--- src/rtl/mips_bus_pkg.sv ---
// Shared types and constants for the MIPS pin-bus arbiter: FSM states, grant
// owners and the byte-beat geometry of one 32-bit word.
package mips_bus_pkg;

   typedef enum logic [1:0] {IDLE, XFER, ACK} state_e;
   typedef enum logic {FETCH, DATA} grant_e;

   localparam int BEATS  = 4;
   localparam int BEAT_W = 2;

   // Little-endian byte lane of a word: beat 0 is bits [7:0].
   function automatic logic [7:0] byte_sel(input logic [31:0] word,
                                           input logic [BEAT_W-1:0] beat);
      return word[{beat, 3'b000} +: 8];
   endfunction

endpackage

--- src/rtl/mips_bus_beat_timer.sv ---
// Beat sequencer for one word transfer: wcnt paces each byte beat over
// BEAT_CYC cycles, beat walks the four byte lanes.
module mips_bus_beat_timer
   import mips_bus_pkg::*;
#(
   parameter int BEAT_CYC = 2
) (
   input  logic              clk,
   input  logic              rst,
   input  logic              clear_i,
   input  logic              enable_i,
   output logic [BEAT_W-1:0] beat_o,
   output logic              beat_last_cyc_o,
   output logic              word_done_o
);

   localparam int WCNT_W = (BEAT_CYC > 1) ? $clog2(BEAT_CYC) : 1;
   localparam logic [WCNT_W-1:0] WCNT_MAX = WCNT_W'(BEAT_CYC - 1);
   localparam logic [BEAT_W-1:0] BEAT_MAX = BEAT_W'(BEATS - 1);

   logic [WCNT_W-1:0] wcnt_q, wcnt_d;
   logic [BEAT_W-1:0] beat_q, beat_d;

   always_comb begin
      beat_last_cyc_o = enable_i && (wcnt_q == WCNT_MAX);
      word_done_o     = beat_last_cyc_o && (beat_q == BEAT_MAX);
      wcnt_d          = wcnt_q;
      beat_d          = beat_q;
      if (clear_i) begin
         wcnt_d = '0;
         beat_d = '0;
      end else if (enable_i) begin
         if (beat_last_cyc_o) begin
            wcnt_d = '0;
            beat_d = beat_q + 1'b1;
         end else begin
            wcnt_d = wcnt_q + 1'b1;
         end
      end
   end

   always_ff @(posedge clk or posedge rst) begin
      if (rst) begin
         wcnt_q <= '0;
         beat_q <= '0;
      end else begin
         wcnt_q <= wcnt_d;
         beat_q <= beat_d;
      end
   end

   assign beat_o = beat_q;

endmodule

--- src/rtl/mips_pin_bus_arbiter.sv ---
// Round-robin arbiter sharing the 8-bit pin bus between instruction fetch and
// data ports; each word moves as four little-endian byte beats.
module mips_pin_bus_arbiter
   import mips_bus_pkg::*;
#(
   parameter int ADDR_W   = 8,
   parameter int BEAT_CYC = 2
) (
   input  logic              clk,
   input  logic              rst,
   input  logic              if_req,
   input  logic [ADDR_W-1:0] if_addr,
   output logic              if_ack,
   output logic [31:0]       if_rdata,
   input  logic              dm_req,
   input  logic              dm_we,
   input  logic [ADDR_W-1:0] dm_addr,
   input  logic [31:0]       dm_wdata,
   output logic              dm_ack,
   output logic [31:0]       dm_rdata,
   output logic [ADDR_W-1:0] ext_addr,
   output logic [7:0]        ext_wdata,
   input  logic [7:0]        ext_rdata,
   output logic              ext_we,
   output logic              ext_strobe,
   output logic              busy
);

   state_e               state_q, state_d;
   grant_e               last_grant_q, last_grant_d;
   grant_e               gnt;
   logic [ADDR_W-3:0]    word_q, word_d;
   logic                 we_q, we_d;
   logic [31:0]          wdata_q, wdata_d;
   logic [31:0]          rbuf_q, rbuf_d;
   logic [31:0]          if_rdata_q, if_rdata_d;
   logic [31:0]          dm_rdata_q, dm_rdata_d;
   logic [BEAT_W-1:0]    beat;
   logic                 beat_last_cyc;
   logic                 word_done;

   mips_bus_beat_timer #(.BEAT_CYC(BEAT_CYC)) u_timer (
      .clk             (clk),
      .rst             (rst),
      .clear_i         (state_q != XFER),
      .enable_i        (state_q == XFER),
      .beat_o          (beat),
      .beat_last_cyc_o (beat_last_cyc),
      .word_done_o     (word_done)
   );

   always_comb begin
      state_d      = state_q;
      last_grant_d = last_grant_q;
      gnt          = last_grant_q;
      word_d       = word_q;
      we_d         = we_q;
      wdata_d      = wdata_q;
      rbuf_d       = rbuf_q;
      if_rdata_d   = if_rdata_q;
      dm_rdata_d   = dm_rdata_q;
      ext_addr     = '0;
      ext_wdata    = '0;
      ext_we       = 1'b0;
      ext_strobe   = 1'b0;
      if_ack       = 1'b0;
      dm_ack       = 1'b0;
      unique case (state_q)
         IDLE: begin
            if (if_req || dm_req) begin
               if (if_req && dm_req)
                  gnt = (last_grant_q == FETCH) ? DATA : FETCH;
               else
                  gnt = dm_req ? DATA : FETCH;
               last_grant_d = gnt;
               state_d      = XFER;
               if (gnt == DATA) begin
                  word_d  = dm_addr[ADDR_W-1:2];
                  we_d    = dm_we;
                  wdata_d = dm_wdata;
               end else begin
                  word_d  = if_addr[ADDR_W-1:2];
                  we_d    = 1'b0;
                  wdata_d = '0;
               end
            end
         end
         XFER: begin
            ext_strobe = 1'b1;
            ext_addr   = {word_q, beat};
            ext_we     = we_q;
            ext_wdata  = byte_sel(wdata_q, beat);
            if (beat_last_cyc && !we_q)
               rbuf_d[{beat, 3'b000} +: 8] = ext_rdata;
            // Publish the word as it completes so rdata only changes at acks.
            if (word_done) begin
               state_d = ACK;
               if (!we_q) begin
                  if (last_grant_q == DATA)
                     dm_rdata_d = {ext_rdata, rbuf_q[23:0]};
                  else
                     if_rdata_d = {ext_rdata, rbuf_q[23:0]};
               end
            end
         end
         ACK: begin
            if_ack  = (last_grant_q == FETCH);
            dm_ack  = (last_grant_q == DATA);
            state_d = IDLE;
         end
         default: state_d = IDLE;
      endcase
   end

   always_ff @(posedge clk or posedge rst) begin
      if (rst) begin
         state_q      <= IDLE;
         last_grant_q <= FETCH;
         word_q       <= '0;
         we_q         <= 1'b0;
         wdata_q      <= '0;
         rbuf_q       <= '0;
         if_rdata_q   <= '0;
         dm_rdata_q   <= '0;
      end else begin
         state_q      <= state_d;
         last_grant_q <= last_grant_d;
         word_q       <= word_d;
         we_q         <= we_d;
         wdata_q      <= wdata_d;
         rbuf_q       <= rbuf_d;
         if_rdata_q   <= if_rdata_d;
         dm_rdata_q   <= dm_rdata_d;
      end
   end

   assign if_rdata = if_rdata_q;
   assign dm_rdata = dm_rdata_q;
   assign busy     = (state_q != IDLE);

endmodule

--- config.mk ---
export PLATFORM = asap7
export DESIGN_NAME = mips_pin_bus_arbiter
export DESIGN_NICKNAME = d
export VERILOG_FILES = /design/src/rtl/mips_bus_pkg.sv /design/src/rtl/mips_bus_beat_timer.sv /design/src/rtl/mips_pin_bus_arbiter.sv
export SDC_FILE = /design/constraint.sdc
export NUM_CORES = 1
export LEC_CHECK = 0
export ABC_AREA = 0
export ABC_CLOCK_PERIOD_IN_PS = 820
export BUFFER_PORTS_ARGS = -buffer_cell BUFx4_ASAP7_75t_R
export CORE_MARGIN = 1
export CORE_UTILIZATION = 31
export CORNER = BC
export CTS_BUF_LIST = BUFx8_ASAP7_75t_R
export CTS_CLUSTER_SIZE = 16
export DETAILED_ROUTE_END_ITERATION = 6
export GPL_TIMING_DRIVEN = 0
export SYNTH_ARGS = -nofsm -noshare
export SYNTH_HDL_FRONTEND = slang
export SYNTH_SLANG_ARGS = --single-unit
--- constraint.sdc ---
# times in ps, capacitances in fF
create_clock -name clk -period 820 [get_ports clk]
set_input_delay 123 -clock clk [delete_from_list [all_inputs] [get_ports clk]]
set_output_delay 123 -clock clk [all_outputs]
set_load 1 [all_outputs]
==> run_results.csv, run 1 <==
group,metric,value,unit
outcome,run_status,"completed",
final_layout,final_nets,953,
synth,dominant_combinational_cell_family_by_area_after_synthesis,"compound AO/OA/AOI/OAI gates",
clock_network,ctsHoldBuffers,0,
place,gp_congestion,0.5360,
place,numPortBuffers,141,
route,route.layer.m2.wl,861,microns
route,detail_route.first_pass.iterations,3,
power_and_ir_drop,power.density_cell_area,10990,nW/um^2
synth,synth-xor-area-share,0.1776,%
critical_path,criticalPathCategory,"flop to primary output",
final_layout,antenna-diode-count,0,
synth,synth_simple_gate_area_share,10.90,%
synth,yosysWarningCount,1,
route,first_iter_violations,132,
global_routing,gr-usage-all-layers,7.486,%
critical_path,critical_path_required,697,ps
floorplan,design.die.area,363.6,sq um
timing,finalHoldViolCount,0,
synth,synth_seq_cells,133,
power_and_ir_drop,irDropWorstVdd,1.981,mV
final_layout,layout-drive-gt1-share,35.80,%
min_path,worst_hold_path_type,"flop to flop",
final_layout,syn2layout_area_growth,33.16,%
floorplan,core-area,284.7,sq um
route,via_count,6633,
synth,synthesized_area,90.31,sq um
clock_network,clock-root-buffer,"BUFx8_ASAP7_75t_R",
timing,max_slew.worst_pin.slew,78.96,ps
critical_path,worst_setup_path_end_kind,"primary output",
clock_network,numCtsBuffers,17,
critical_path,worst_setup_path_startpoint,"state_q[0]",
timing,fin_crit,360.2,ps
critical_path,timing.critical_path.from_type,"flop",
synth,compound_cell_area_share_of_the_yosys_netlist,23.39,%
clock_network,postCtsResizedCells,0,
global_routing,grt_first_pass_wirelength,3360,microns
global_routing,grt_max_degree,61,
critical_path,crit_arrival,237,ps
power_and_ir_drop,swShare,34.59,%
power_and_ir_drop,power_frac_seq,36.9,%
floorplan,floorplan.rows,62,
route,m3WireLength,1040,microns
clock_network,cts_max_level,4,
critical_path,worst_r2r_endpoint,"rbuf_q[8]",
power_and_ir_drop,comb_power_share,46.5,%
critical_path,regToRegSetupSlack,612,ps
timing,timing.final.crit_share,43.93,%
global_routing,first_global_vias,6085,
clock_network,post_cts.repair.setup_buffers,0,
timing,max_transition_viols_final,0,
timing,clock_skew,2.970,ps
timing,layout_setup_ws,459.8,ps
route,detail_route.vias_per_cell,6.446,
synth,synth_fa_ha_area_share,0,%
final_layout,mostFrequentLayoutCell,"BUFx4_ASAP7_75t_R",
floorplan,start_util,31.72,%
power_and_ir_drop,p_leak,54.63,nW
power_and_ir_drop,p_sw,0.4572,mW
min_path,hold-path-cell-count,1,
floorplan,chipWidth,19.07,microns
clock_network,cts.sink_count,133,
critical_path,critical_path.endpoint,"ext_wdata[5]",
critical_path,ff_to_ff_start,"u_timer.wcnt_q",
clock_network,cts_max_path_buffers,2,
power_and_ir_drop,p_clk_share,16.7,%
synth,syn_avg_cell_area,0.1510,sq um
critical_path,crit_path_max_fanout,10,
route,route.m4.wl,223,microns
place,post-dp-hpwl,1627,microns
synth,synth_seq_area_share,55.83,%
route,postRouteWirelength,2204,microns
route,wl_per_cell,2.142,microns
clock_network,clk_pin_slew,14,ps
clock_network,tritoncts_clock_tree,"built",
floorplan,pin_count,146,
route,remaining_drc_errors,0,
critical_path,worst-r2r-cell-count,6,
timing,setup_repair_after_global_routing_missed_its_margin,"false",
synth,syn-instance-count,598,
power_and_ir_drop,internal_power,0.8645,mW
route,drt.antenna.violating_nets,0,
final_layout,most_used_cells_in_the_layout_excluding_fill_and_tap_cells,"BUFx4_ASAP7_75t_R, DFFASRHQNx1_ASAP7_75t_R, TIEHIx1_ASAP7_75t_R",
timing,max_freq,2776,MHz
timing,setup-tns-final,0,ps
global_routing,grt_overflow_total,0,
place,detailedPlace.worstSlack,513.8,ps
clock_network,worst_skew_pair.late_latency,48,ps
synth,post_synth_cell_types,25,
timing,timing.final.setup_violations,0,
timing,maxSlewHeadroom,75.32,%
floorplan,fp.dieH,19.07,microns
flow_run,total_of_max_cap_violations,0,
-- cells by family (layout without fill, tap and decap cells) --
family	Yosys count	count (layout)
DFF	133	133
and+or+nand+nor	109	109
other	1	133
buffers and inverters	160	335
AOI/OAI and AO/OA	194	194
xor gates and xnor gates	1	1
-- cell type report --
cell class / instances / area (sq um)
Inverter: 115 / 5.074
Fill cell: 1485 / 164.5
Sequential cell: 133 / 50.42
Clock inverter: 15 / 2.522
Multi-Input combinational cell: 304 / 31.13
Tie cell: 133 / 5.817
Buffer: 45 / 3.674
Timing Repair Buffer: 143 / 15.03
Tap cell: 124 / 3.616
Clock buffer: 17 / 2.974
-- metrics by stage --
stage	hold WS (ps)	utilization (%)	area (sq um)	cells	power [mW]
3_5_place_dp	39.75	40.30	114.8	997	1.112
3_3_place_gp	39.39	40.07	114.1	995	1.112
6_report	39.33	42.23	120.3	1029	1.322
4_1_cts	39.93	42.23	120.3	1029	1.332
5_1_grt	40.22	42.23	120.3	1029	1.372
2_1_floorplan	38.09	-	96.08	730	0.8970
-- layer usage --
| metal | global-route usage [%] | share of wire (%) |
|---|---|---|
| M2 | 17.64 | 39 |
| M3 | 14.15 | 47 |
| M4 | 2.772 | 10 |
| M5 | 2.322 | 3.6 |
| M6 | 0 | 0 |
| M7 | 0 | 0 |
-- cell usage after synthesis --
master / number / area [sq um]
INVx1_ASAP7_75t_R: 114 / 4.986
OR2x2_ASAP7_75t_R: 1 / 0.08748
XOR2x2_ASAP7_75t_R: 1 / 0.1604
OA21x2_ASAP7_75t_R: 81 / 8.267
OAI21x1_ASAP7_75t_R: 2 / 0.2333
AO21x1_ASAP7_75t_R: 17 / 1.487
BUFx2_ASAP7_75t_R: 34 / 2.479
NAND2x1_ASAP7_75t_R: 43 / 3.762
AO32x1_ASAP7_75t_R: 34 / 3.966
BUFx3_ASAP7_75t_R: 7 / 0.6124
BUFx6f_ASAP7_75t_R: 4 / 0.5832
OA211x2_ASAP7_75t_R: 16 / 1.866
INVx2_ASAP7_75t_R: 1 / 0.05832
NOR2x1_ASAP7_75t_R: 9 / 0.7873
AOI21x1_ASAP7_75t_R: 38 / 4.432
AND3x1_ASAP7_75t_R: 24 / 2.100
OR4x1_ASAP7_75t_R: 2 / 0.2041
OR5x1_ASAP7_75t_R: 1 / 0.1166
DFFASRHQNx1_ASAP7_75t_R: 133 / 50.42
AND5x2_ASAP7_75t_R: 1 / 0.2916
TIEHIx1_ASAP7_75t_R: 1 / 0.04374
AOI22x1_ASAP7_75t_R: 6 / 0.8748
OR3x1_ASAP7_75t_R: 25 / 2.187
AND2x2_ASAP7_75t_R: 2 / 0.1750
OR5x2_ASAP7_75t_R: 1 / 0.1312
-- worst max-delay path, cell delays in order (launching register included) --
cell                     delay, ps
DFFASRHQNx1_ASAP7_75t_R         39
BUFx3_ASAP7_75t_R               19
INVx2_ASAP7_75t_R               14
NAND2x1_ASAP7_75t_R             35
INVx1_ASAP7_75t_R               15
BUFx2_ASAP7_75t_R               26
OA21x2_ASAP7_75t_R              19
BUFx4_ASAP7_75t_R               18
-- sequential cells by signal (all words and copies together), names as in the netlist, 2 cells and up --
signal / flops
word_q: 6
if_rdata: 32
dm_rdata: 32
rbuf_q: 24
state_q: 2
wdata_q: 32
u_timer.beat_o: 2
-- worst min path at each step --
stage,from,to,slack [ps]
detailed placement,if_rdata[9],if_rdata[9],40
floorplan,if_rdata[0],if_rdata[0],38
CTS,if_rdata[5],if_rdata[5],40
global placement,if_rdata[5],if_rdata[5],39
global route,if_rdata[5],if_rdata[5],40
finish,if_rdata[9],if_rdata[9],39
-- power groups by stage --
stage                     registers, mW  logic, mW  clock network (mW)
after detailed placement          0.494      0.618                   0
after global routing              0.494      0.647               0.231
after floorplan                   0.486      0.411                   0
after global placement            0.497      0.614                   0
final                             0.487      0.614               0.220
after CTS                         0.488      0.620               0.223
(Power assumes the default switching activity.)
==> run 2: changes to the inputs <==
--- a/config.mk
+++ b/config.mk
@@ -5,8 +5,8 @@
 export SDC_FILE = /design/constraint.sdc
 export NUM_CORES = 1
 export LEC_CHECK = 0
-export ABC_AREA = 0
-export ABC_CLOCK_PERIOD_IN_PS = 820
+export ABC_AREA = 1
+export ABC_CLOCK_PERIOD_IN_PS = 302
 export BUFFER_PORTS_ARGS = -buffer_cell BUFx4_ASAP7_75t_R
 export CORE_MARGIN = 1
 export CORE_UTILIZATION = 31
==> constraint.sdc (replaced) <==
# times in ps, capacitances in fF
create_clock -name clk -period 302 [get_ports clk]
set_input_delay 45.3 -clock clk [delete_from_list [all_inputs] [get_ports clk]]
set_output_delay 45.3 -clock clk [all_outputs]
set_load 1 [all_outputs]
==> run_results.csv, run 2 <==
group,metric,value,unit
outcome,run_status,"completed",
synth,synthDominantCellAreaShare,46.14,%
clock_network,tritoncts_clock_tree,"built",
timing,timing.final.crit_share,93.70,%
timing,fin_crit,283.0,ps
clock_network,cts_max_level,4,
global_routing,grt_first_pass_wirelength,3697,microns
synth,yosys_most_used_dff,"DFFASRHQNx1_ASAP7_75t_R",
synth,synth_seq_area_share,46.14,%
synth,synth_seq_cells,133,
clock_network,cts_max_path_buffers,2,
timing,maxSlewHeadroom,72.07,%
global_routing,gr-usage-all-layers,6.890,%
final_layout,postLayoutCellArea,138.2,sq um
route,detail_route.first_pass.iterations,5,
floorplan,design.die.area,431.6,sq um
timing,max_freq,3534,MHz
critical_path,worst_setup_path_end_kind,"primary output",
critical_path,crit_path_max_fanout,19,
floorplan,core-area,349.1,sq um
final_layout,finalCoreUtilization,39.59,%
power_and_ir_drop,power.total,3.902,mW
final_layout,syn2layout_area_growth,26.47,%
final_layout,layout-drive-gt1-share,28.99,%
synth,syn_avg_cell_area,0.1539,sq um
place,numPortBuffers,141,
final_layout,most_used_cells_in_the_layout_excluding_fill_and_tap_cells,"INVx1_ASAP7_75t_R, BUFx4_ASAP7_75t_R, DFFASRHQNx1_ASAP7_75t_R, TIEHIx1_ASAP7_75t_R, AOI21x1_ASAP7_75t_R",
route,via_count,7156,
critical_path,crit_arrival,238,ps
timing,clock_skew,2.841,ps
timing,finalHoldViolCount,0,
timing,timing.final.setup_violations,0,
synth,post-synth-top-count-cell,"INVx1_ASAP7_75t_R",
clock_network,postCtsResizedCells,0,
synth,ys_async_sr_fraction,100.0,%
synth,synth.top_cells.by_area,"DFFASRHQNx1_ASAP7_75t_R, NOR3x1_ASAP7_75t_R, AOI21x1_ASAP7_75t_R, NOR2x2_ASAP7_75t_R, INVx1_ASAP7_75t_R",
synth,syn-instance-count,710,
power_and_ir_drop,irDropWorstVdd,7.073,mV
floorplan,pin_count,146,
synth,netlist.top_cell.by_area,"DFFASRHQNx1_ASAP7_75t_R",
clock_network,clk_pin_slew,15,ps
synth,yosysWarningCount,1,
clock_network,clock-root-buffer,"BUFx8_ASAP7_75t_R",
power_and_ir_drop,power.density_cell_area,28240,nW/um^2
route,detail_route.vias_per_cell,6.212,
synth,synth.cells.most_frequent,"INVx1_ASAP7_75t_R, DFFASRHQNx1_ASAP7_75t_R, AOI21x1_ASAP7_75t_R, NOR3x1_ASAP7_75t_R, NOR2x2_ASAP7_75t_R",
final_layout,final_nets,1064,
clock_network,cts.sink_count,133,
power_and_ir_drop,p_leak,63.38,nW
route,first_iter_violations,158,
min_path,worst_hold_path_type,"input port to flop",
route,drt.antenna.violating_nets,0,
timing,max_slew.worst_pin.slew,89.37,ps
global_routing,grt_overflow_total,0,
global_routing,grt_max_degree,58,
route,remaining_drc_errors,0,
place,post-dp-hpwl,1828,microns
place,detailedPlace.worstSlack,55.53,ps
clock_network,ctsHoldBuffers,0,
floorplan,fp.dieH,20.78,microns
floorplan,start_util,31.30,%
final_layout,mostFrequentLayoutCell,"INVx1_ASAP7_75t_R",
timing,setup_repair_after_global_routing_missed_its_margin,"false",
critical_path,critical_path_required,257,ps
final_layout,n_fill_cell,1760,
place,gp_congestion,0.5530,
route,postRouteWirelength,2365,microns
clock_network,worst_skew_pair.late_latency,48,ps
critical_path,criticalPathCategory,"flop to primary output",
floorplan,chipWidth,20.78,microns
flow_run,total_of_max_cap_violations,0,
clock_network,numCtsBuffers,17,
critical_path,timing.critical_path.from_type,"flop",
timing,max_transition_viols_final,0,
floorplan,floorplan.rows,69,
synth,post_synth_cell_types,26,
synth,synthesized_area,109.3,sq um
final_layout,antenna-diode-count,0,
route,wl_per_cell,2.053,microns
place,dpl-instance-area,134.1,sq um
global_routing,first_global_vias,6734,
timing,layout_setup_ws,19.01,ps
-- run 2: cell types whose count changed in the layout (fill, tap and decap cells not counted), sizes merged, moves of 25 or more --
cell / before / now
INV: 125 / 185
OR3: 25 / 0
AOI21: 38 / 74
NOR3: 0 / 65
AO32: 34 / 0
OAI22: 0 / 33
NOR2: 9 / 85
OA21: 81 / 0
OAI21: 2 / 37
-- run 2: path summary, 6_finish.rpt --
| kind | cells after the start | from | slack, ps | to |
|---|---|---|---|---|
| max | 5 | state_q[0] | 19 | ext_wdata[0] |
| min reg2reg | 1 | wdata_q[24] | 39 | wdata_q[24] |
| min | 3 | dm_wdata[23] | 10 | wdata_q[23] |
| min in group asynchronous | 2 | rst | 17 | word_q[2] |
| max reg2reg | 7 | u_timer.beat_o[0] | 85 | rbuf_q[8] |
| max in group asynchronous | 3 | rst | 211 | if_rdata[3] |
-- run 2: where the power goes --
part           total (mW)  internal, mW  switching [mW]
logic                2.10         0.891            1.21
registers            1.24          1.10           0.139
clock network       0.569         0.290           0.278
-- run 2: logic make-up (layout without fill, tap and decap cells) --
family / count (synthesis) / after routing / share of synthesized area, %
flip-flops: 133 / 133 / 46.14
buffers and inverters: 217 / 389 / 11.50
AND/OR/NAND/NOR: 197 / 197 / 23.78
AO/OA/AOI/OAI: 162 / 162 / 18.55
other: 1 / 133 / 0.04003
-- run 2: worst max-delay path: stages (launching register included) --
cell                     delay [ps]
DFFASRHQNx1_ASAP7_75t_R          57
INVx1_ASAP7_75t_R                12
NAND2x1_ASAP7_75t_R              23
BUFx2_ASAP7_75t_R                50
AOI21x1_ASAP7_75t_R              16
BUFx4_ASAP7_75t_R                24
-- run 2: timing repair --
action,4_1_cts,5_1_grt
setup endpoints to repair,0,8
setup buffers,0,0
endpoints found under the hold margin,0,0
-- run 2: through the flow --
stage | TNS [ps] | hold slack, ps | std cells
2_1_floorplan | 0 | 37.82 | 842
3_3_place_gp | -11646 | 39.03 | 1121
3_5_place_dp | 0 | 38.88 | 1123
4_1_cts | 0 | 9.098 | 1153
5_1_grt | 0 | 7.982 | 1152
6_report | 0 | 10.30 | 1152
-- run 2: cell type report --
cell class | count | area [sq um] | area share [%]
clock buffers | 18 | 3.149 | 2.279
multi-input cells | 359 | 46.25 | 33.46
inverters | 173 | 7.669 | 5.549
repair buffers | 143 | 15.03 | 10.88
plain buffers | 43 | 4.855 | 3.513
well taps | 138 | 4.024 | 2.912
tie cells | 133 | 5.817 | 4.209
flip-flops and latches | 133 | 50.42 | 36.48
clock inverters | 12 | 0.9914 | 0.7174
-- run 2: per-layer routing --
| layer | routed length (microns) | vias up | track usage (%) |
|---|---|---|---|
| M1 | - | 2653 | - |
| M2 | 956 | 4056 | 15.94 |
| M3 | 1152 | 368 | 13.60 |
| M4 | 190 | 79 | 2.571 |
| M5 | 65 | 0 | 1.589 |
| M6 | 0 | 0 | 0 |
| M7 | 0 | - | 0 |
==> run 3: changes to the inputs <==
--- a/config.mk
+++ b/config.mk
@@ -9,12 +9,15 @@
 export ABC_CLOCK_PERIOD_IN_PS = 302
 export BUFFER_PORTS_ARGS = -buffer_cell BUFx4_ASAP7_75t_R
 export CORE_MARGIN = 1
-export CORE_UTILIZATION = 31
+export CORE_UTILIZATION = 50
 export CORNER = BC
 export CTS_BUF_LIST = BUFx8_ASAP7_75t_R
 export CTS_CLUSTER_SIZE = 16
 export DETAILED_ROUTE_END_ITERATION = 6
 export GPL_TIMING_DRIVEN = 0
+export PLACE_DENSITY = 0.76
 export SYNTH_ARGS = -nofsm -noshare
 export SYNTH_HDL_FRONTEND = slang
+export SYNTH_HIERARCHICAL = 1
+export SYNTH_MINIMUM_KEEP_SIZE = 0
 export SYNTH_SLANG_ARGS = --single-unit
==> run_results.csv, run 3 <==
group,metric,value,unit
critical_path,worst_setup_path_end_kind,"primary output",
clock_network,postCtsResizedCells,0,
floorplan,floorplan.rows,56,
place,gp_congestion,0.5626,
timing,max_freq,3575,MHz
route,postRouteWirelength,2271,microns
final_layout,multi_input_area,52.63,sq um
power_and_ir_drop,p_leak,64.47,nW
clock_network,tritoncts_clock_tree,"built",
final_layout,mostFrequentLayoutCell,"INVx1_ASAP7_75t_R",
synth,syn-instance-count,833,
synth,synthDominantCellAreaShare,43.42,%
global_routing,grt_first_pass_wirelength,3694,microns
final_layout,final_nets,1179,
critical_path,critical_path_required,257,ps
synth,post-synth-top-count-cell,"INVx1_ASAP7_75t_R",
critical_path,criticalPathCategory,"flop to primary output",
synth,synth.top_cells.by_area,"DFFASRHQNx1_ASAP7_75t_R, OAI21x1_ASAP7_75t_R, NOR3x1_ASAP7_75t_R, AOI21x1_ASAP7_75t_R, NOR2x1_ASAP7_75t_R",
route,route.layer.m2.wl,828,microns
clock_network,worst_skew_pair.late_latency,49,ps
timing,layout_setup_ws,22.24,ps
floorplan,pin_count,146,
critical_path,timing.critical_path.from_type,"flop",
floorplan,chipWidth,17.24,microns
final_layout,antenna-diode-count,0,
synth,post_synth_cell_types,20,
critical_path,crit_path_max_fanout,10,
synth,netlist.top_cell.by_area,"DFFASRHQNx1_ASAP7_75t_R",
floorplan,design.die.area,297.2,sq um
power_and_ir_drop,power.density_cell_area,28780,nW/um^2
timing,max_transition_viols_final,0,
route,remaining_drc_errors,0,
synth,synthesized_area,116.1,sq um
clock_network,clk_pin_slew,14,ps
route,detail_route.vias_per_cell,6.097,
synth,synth_fa_ha_area_share,0,%
place,detailedPlace.worstSlack,33.74,ps
synth,dominant_combinational_cell_family_by_area_after_synthesis,"simple AND/OR/NAND/NOR gates",
global_routing,grt_max_degree,55,
synth,synth-xor-area-share,0,%
synth,syn_avg_cell_area,0.1394,sq um
place,placed_cells_incl_taps,1211,
clock_network,numCtsBuffers,17,
timing,timing.final.setup_violations,0,
timing,finalHoldViolCount,0,
place,post-dp-hpwl,1772,microns
clock_network,cts_max_path_buffers,2,
outcome,run_status,"completed",
timing,max_slew.worst_pin.slew,105.9,ps
synth,synth_seq_cells,133,
synth,synth_simple_gate_area_share,25.19,%
clock_network,cts.sink_count,133,
timing,setup_repair_after_global_routing_missed_its_margin,"false",
global_routing,grt_overflow_total,0,
final_layout,layout.area.seq,50.42,sq um
route,first_iter_violations,82,
min_path,worst_hold_path_type,"input port to flop",
route,m3WireLength,1187,microns
route,drt.antenna.violating_nets,0,
timing,fin_crit,279.8,ps
timing,maxSlewHeadroom,66.91,%
critical_path,crit_arrival,234,ps
final_layout,final_cell_count_no_fill,1243,
final_layout,most_used_cells_in_the_layout_excluding_fill_and_tap_cells,"INVx1_ASAP7_75t_R, DFFASRHQNx1_ASAP7_75t_R, TIEHIx1_ASAP7_75t_R, BUFx4_ASAP7_75t_R, OAI21x1_ASAP7_75t_R",
floorplan,core-area,229.4,sq um
synth,synth.cells.most_frequent,"INVx1_ASAP7_75t_R, DFFASRHQNx1_ASAP7_75t_R, OAI21x1_ASAP7_75t_R, NOR2x1_ASAP7_75t_R, AOI21x1_ASAP7_75t_R",
clock_network,cts_max_level,4,
route,detail_route.first_pass.iterations,3,
timing,timing.final.crit_share,92.63,%
place,numPortBuffers,133,
clock_network,clock-root-buffer,"BUFx8_ASAP7_75t_R",
synth,ys_async_sr_fraction,100.0,%
synth,yosys_most_used_dff,"DFFASRHQNx1_ASAP7_75t_R",
floorplan,start_util,50.61,%
final_layout,n_fill_cell,1240,
floorplan,fp.dieH,17.24,microns
route,route.m4.wl,195,microns
synth,synth_seq_area_share,43.42,%
synth,compound_cell_area_share_of_the_yosys_netlist,20.14,%
final_layout,syn2layout_area_growth,24.13,%
route,via_count,7578,
final_layout,layout-drive-gt1-share,22.81,%
synth,yosysWarningCount,33,
global_routing,gr-usage-all-layers,9.684,%
timing,setup-tns-final,0,ps
route,wl_per_cell,1.827,microns
global_routing,first_global_vias,7373,
power_and_ir_drop,irDropWorstVdd,11.09,mV
flow_run,total_of_max_cap_violations,0,
timing,clock_skew,4.565,ps
clock_network,post_cts.repair.setup_buffers,0,
## run 3: per-stage QoR
step           util, %  hold WS [ps]  area [sq um]  power (mW)
2_1_floorplan        -         36.02         121.8       3.018
3_5_place_dp     60.74         45.84         139.4       3.599
5_1_grt          62.82         6.690         144.1       4.310
6_report         62.82         10.51         144.1       4.149
4_1_cts          62.82         1.387         144.1       4.182
3_3_place_gp     60.45         45.25         138.7       3.578
## run 3: timing repair
item / in CTS / in global routing
endpoints found under the setup margin: 0 / 8
hold endpoints to repair: 0 / 3
hold buffers: 0 / 1
## run 3: worst paths after layout
check	cells past startpoint	endpoint	slack (ps)	start
max in group asynchronous	5	rbuf_q[6]	177	rst
worst min register to register	3	wdata_q[14]	45	wdata_q[14]
worst max register to register	11	dm_rdata[4]	27	state_q[1]
worst max-delay path	7	ext_wdata[0]	22	u_timer/beat_o[0]
worst min-delay path	3	wdata_q[17]	11	dm_wdata[17]
min in group asynchronous	3	u_timer/wcnt_q	15	rst
## run 3: metal layers
layer	vias up	part of all wire (%)	track usage, %
M7	-	0	0
M6	0	0	0
M5	0	2.6	2.449
M4	91	8.6	3.163
M3	381	52	20.35
M2	4113	36	21.31
M1	2993	-	-
## run 3: where the power goes
| group | internal (mW) | total [mW] | switching (mW) |
|---|---|---|---|
| clock network | 0.296 | 0.588 | 0.292 |
| logic | 0.863 | 2.33 | 1.47 |
| registers | 1.10 | 1.23 | 0.124 |
| total | 2.26 | 4.15 | 1.88 |
## run 3: area by class of cell
type,count,area share (%)
tap,112,2.266
tie,133,4.036
clock inverter,14,1.133
timing repair buffer,136,9.913
clock buffer,18,2.185
sequential,133,34.98
multi-input combinational,453,36.52
inverter,186,5.796
buffer,58,3.176
## run 3: logic make-up (layout without fill, tap and decap cells)
family,count (synthesis),in the layout
other,2,133
DFF,133,133
AOI/OAI and AO/OA,203,203
buffers and inverters,245,412
and+or+nand+nor,250,250
## run 3: worst max-delay path: stages, from the launching register on
cell and delay (ps):
DFFASRHQNx1_ASAP7_75t_R 50, INVx3_ASAP7_75t_R 13, BUFx3_ASAP7_75t_R 28, BUFx2_ASAP7_75t_R 35
NOR2x1_ASAP7_75t_R 14, OAI21x1_ASAP7_75t_R 13, AOI21x1_ASAP7_75t_R 10, BUFx4_ASAP7_75t_R 20
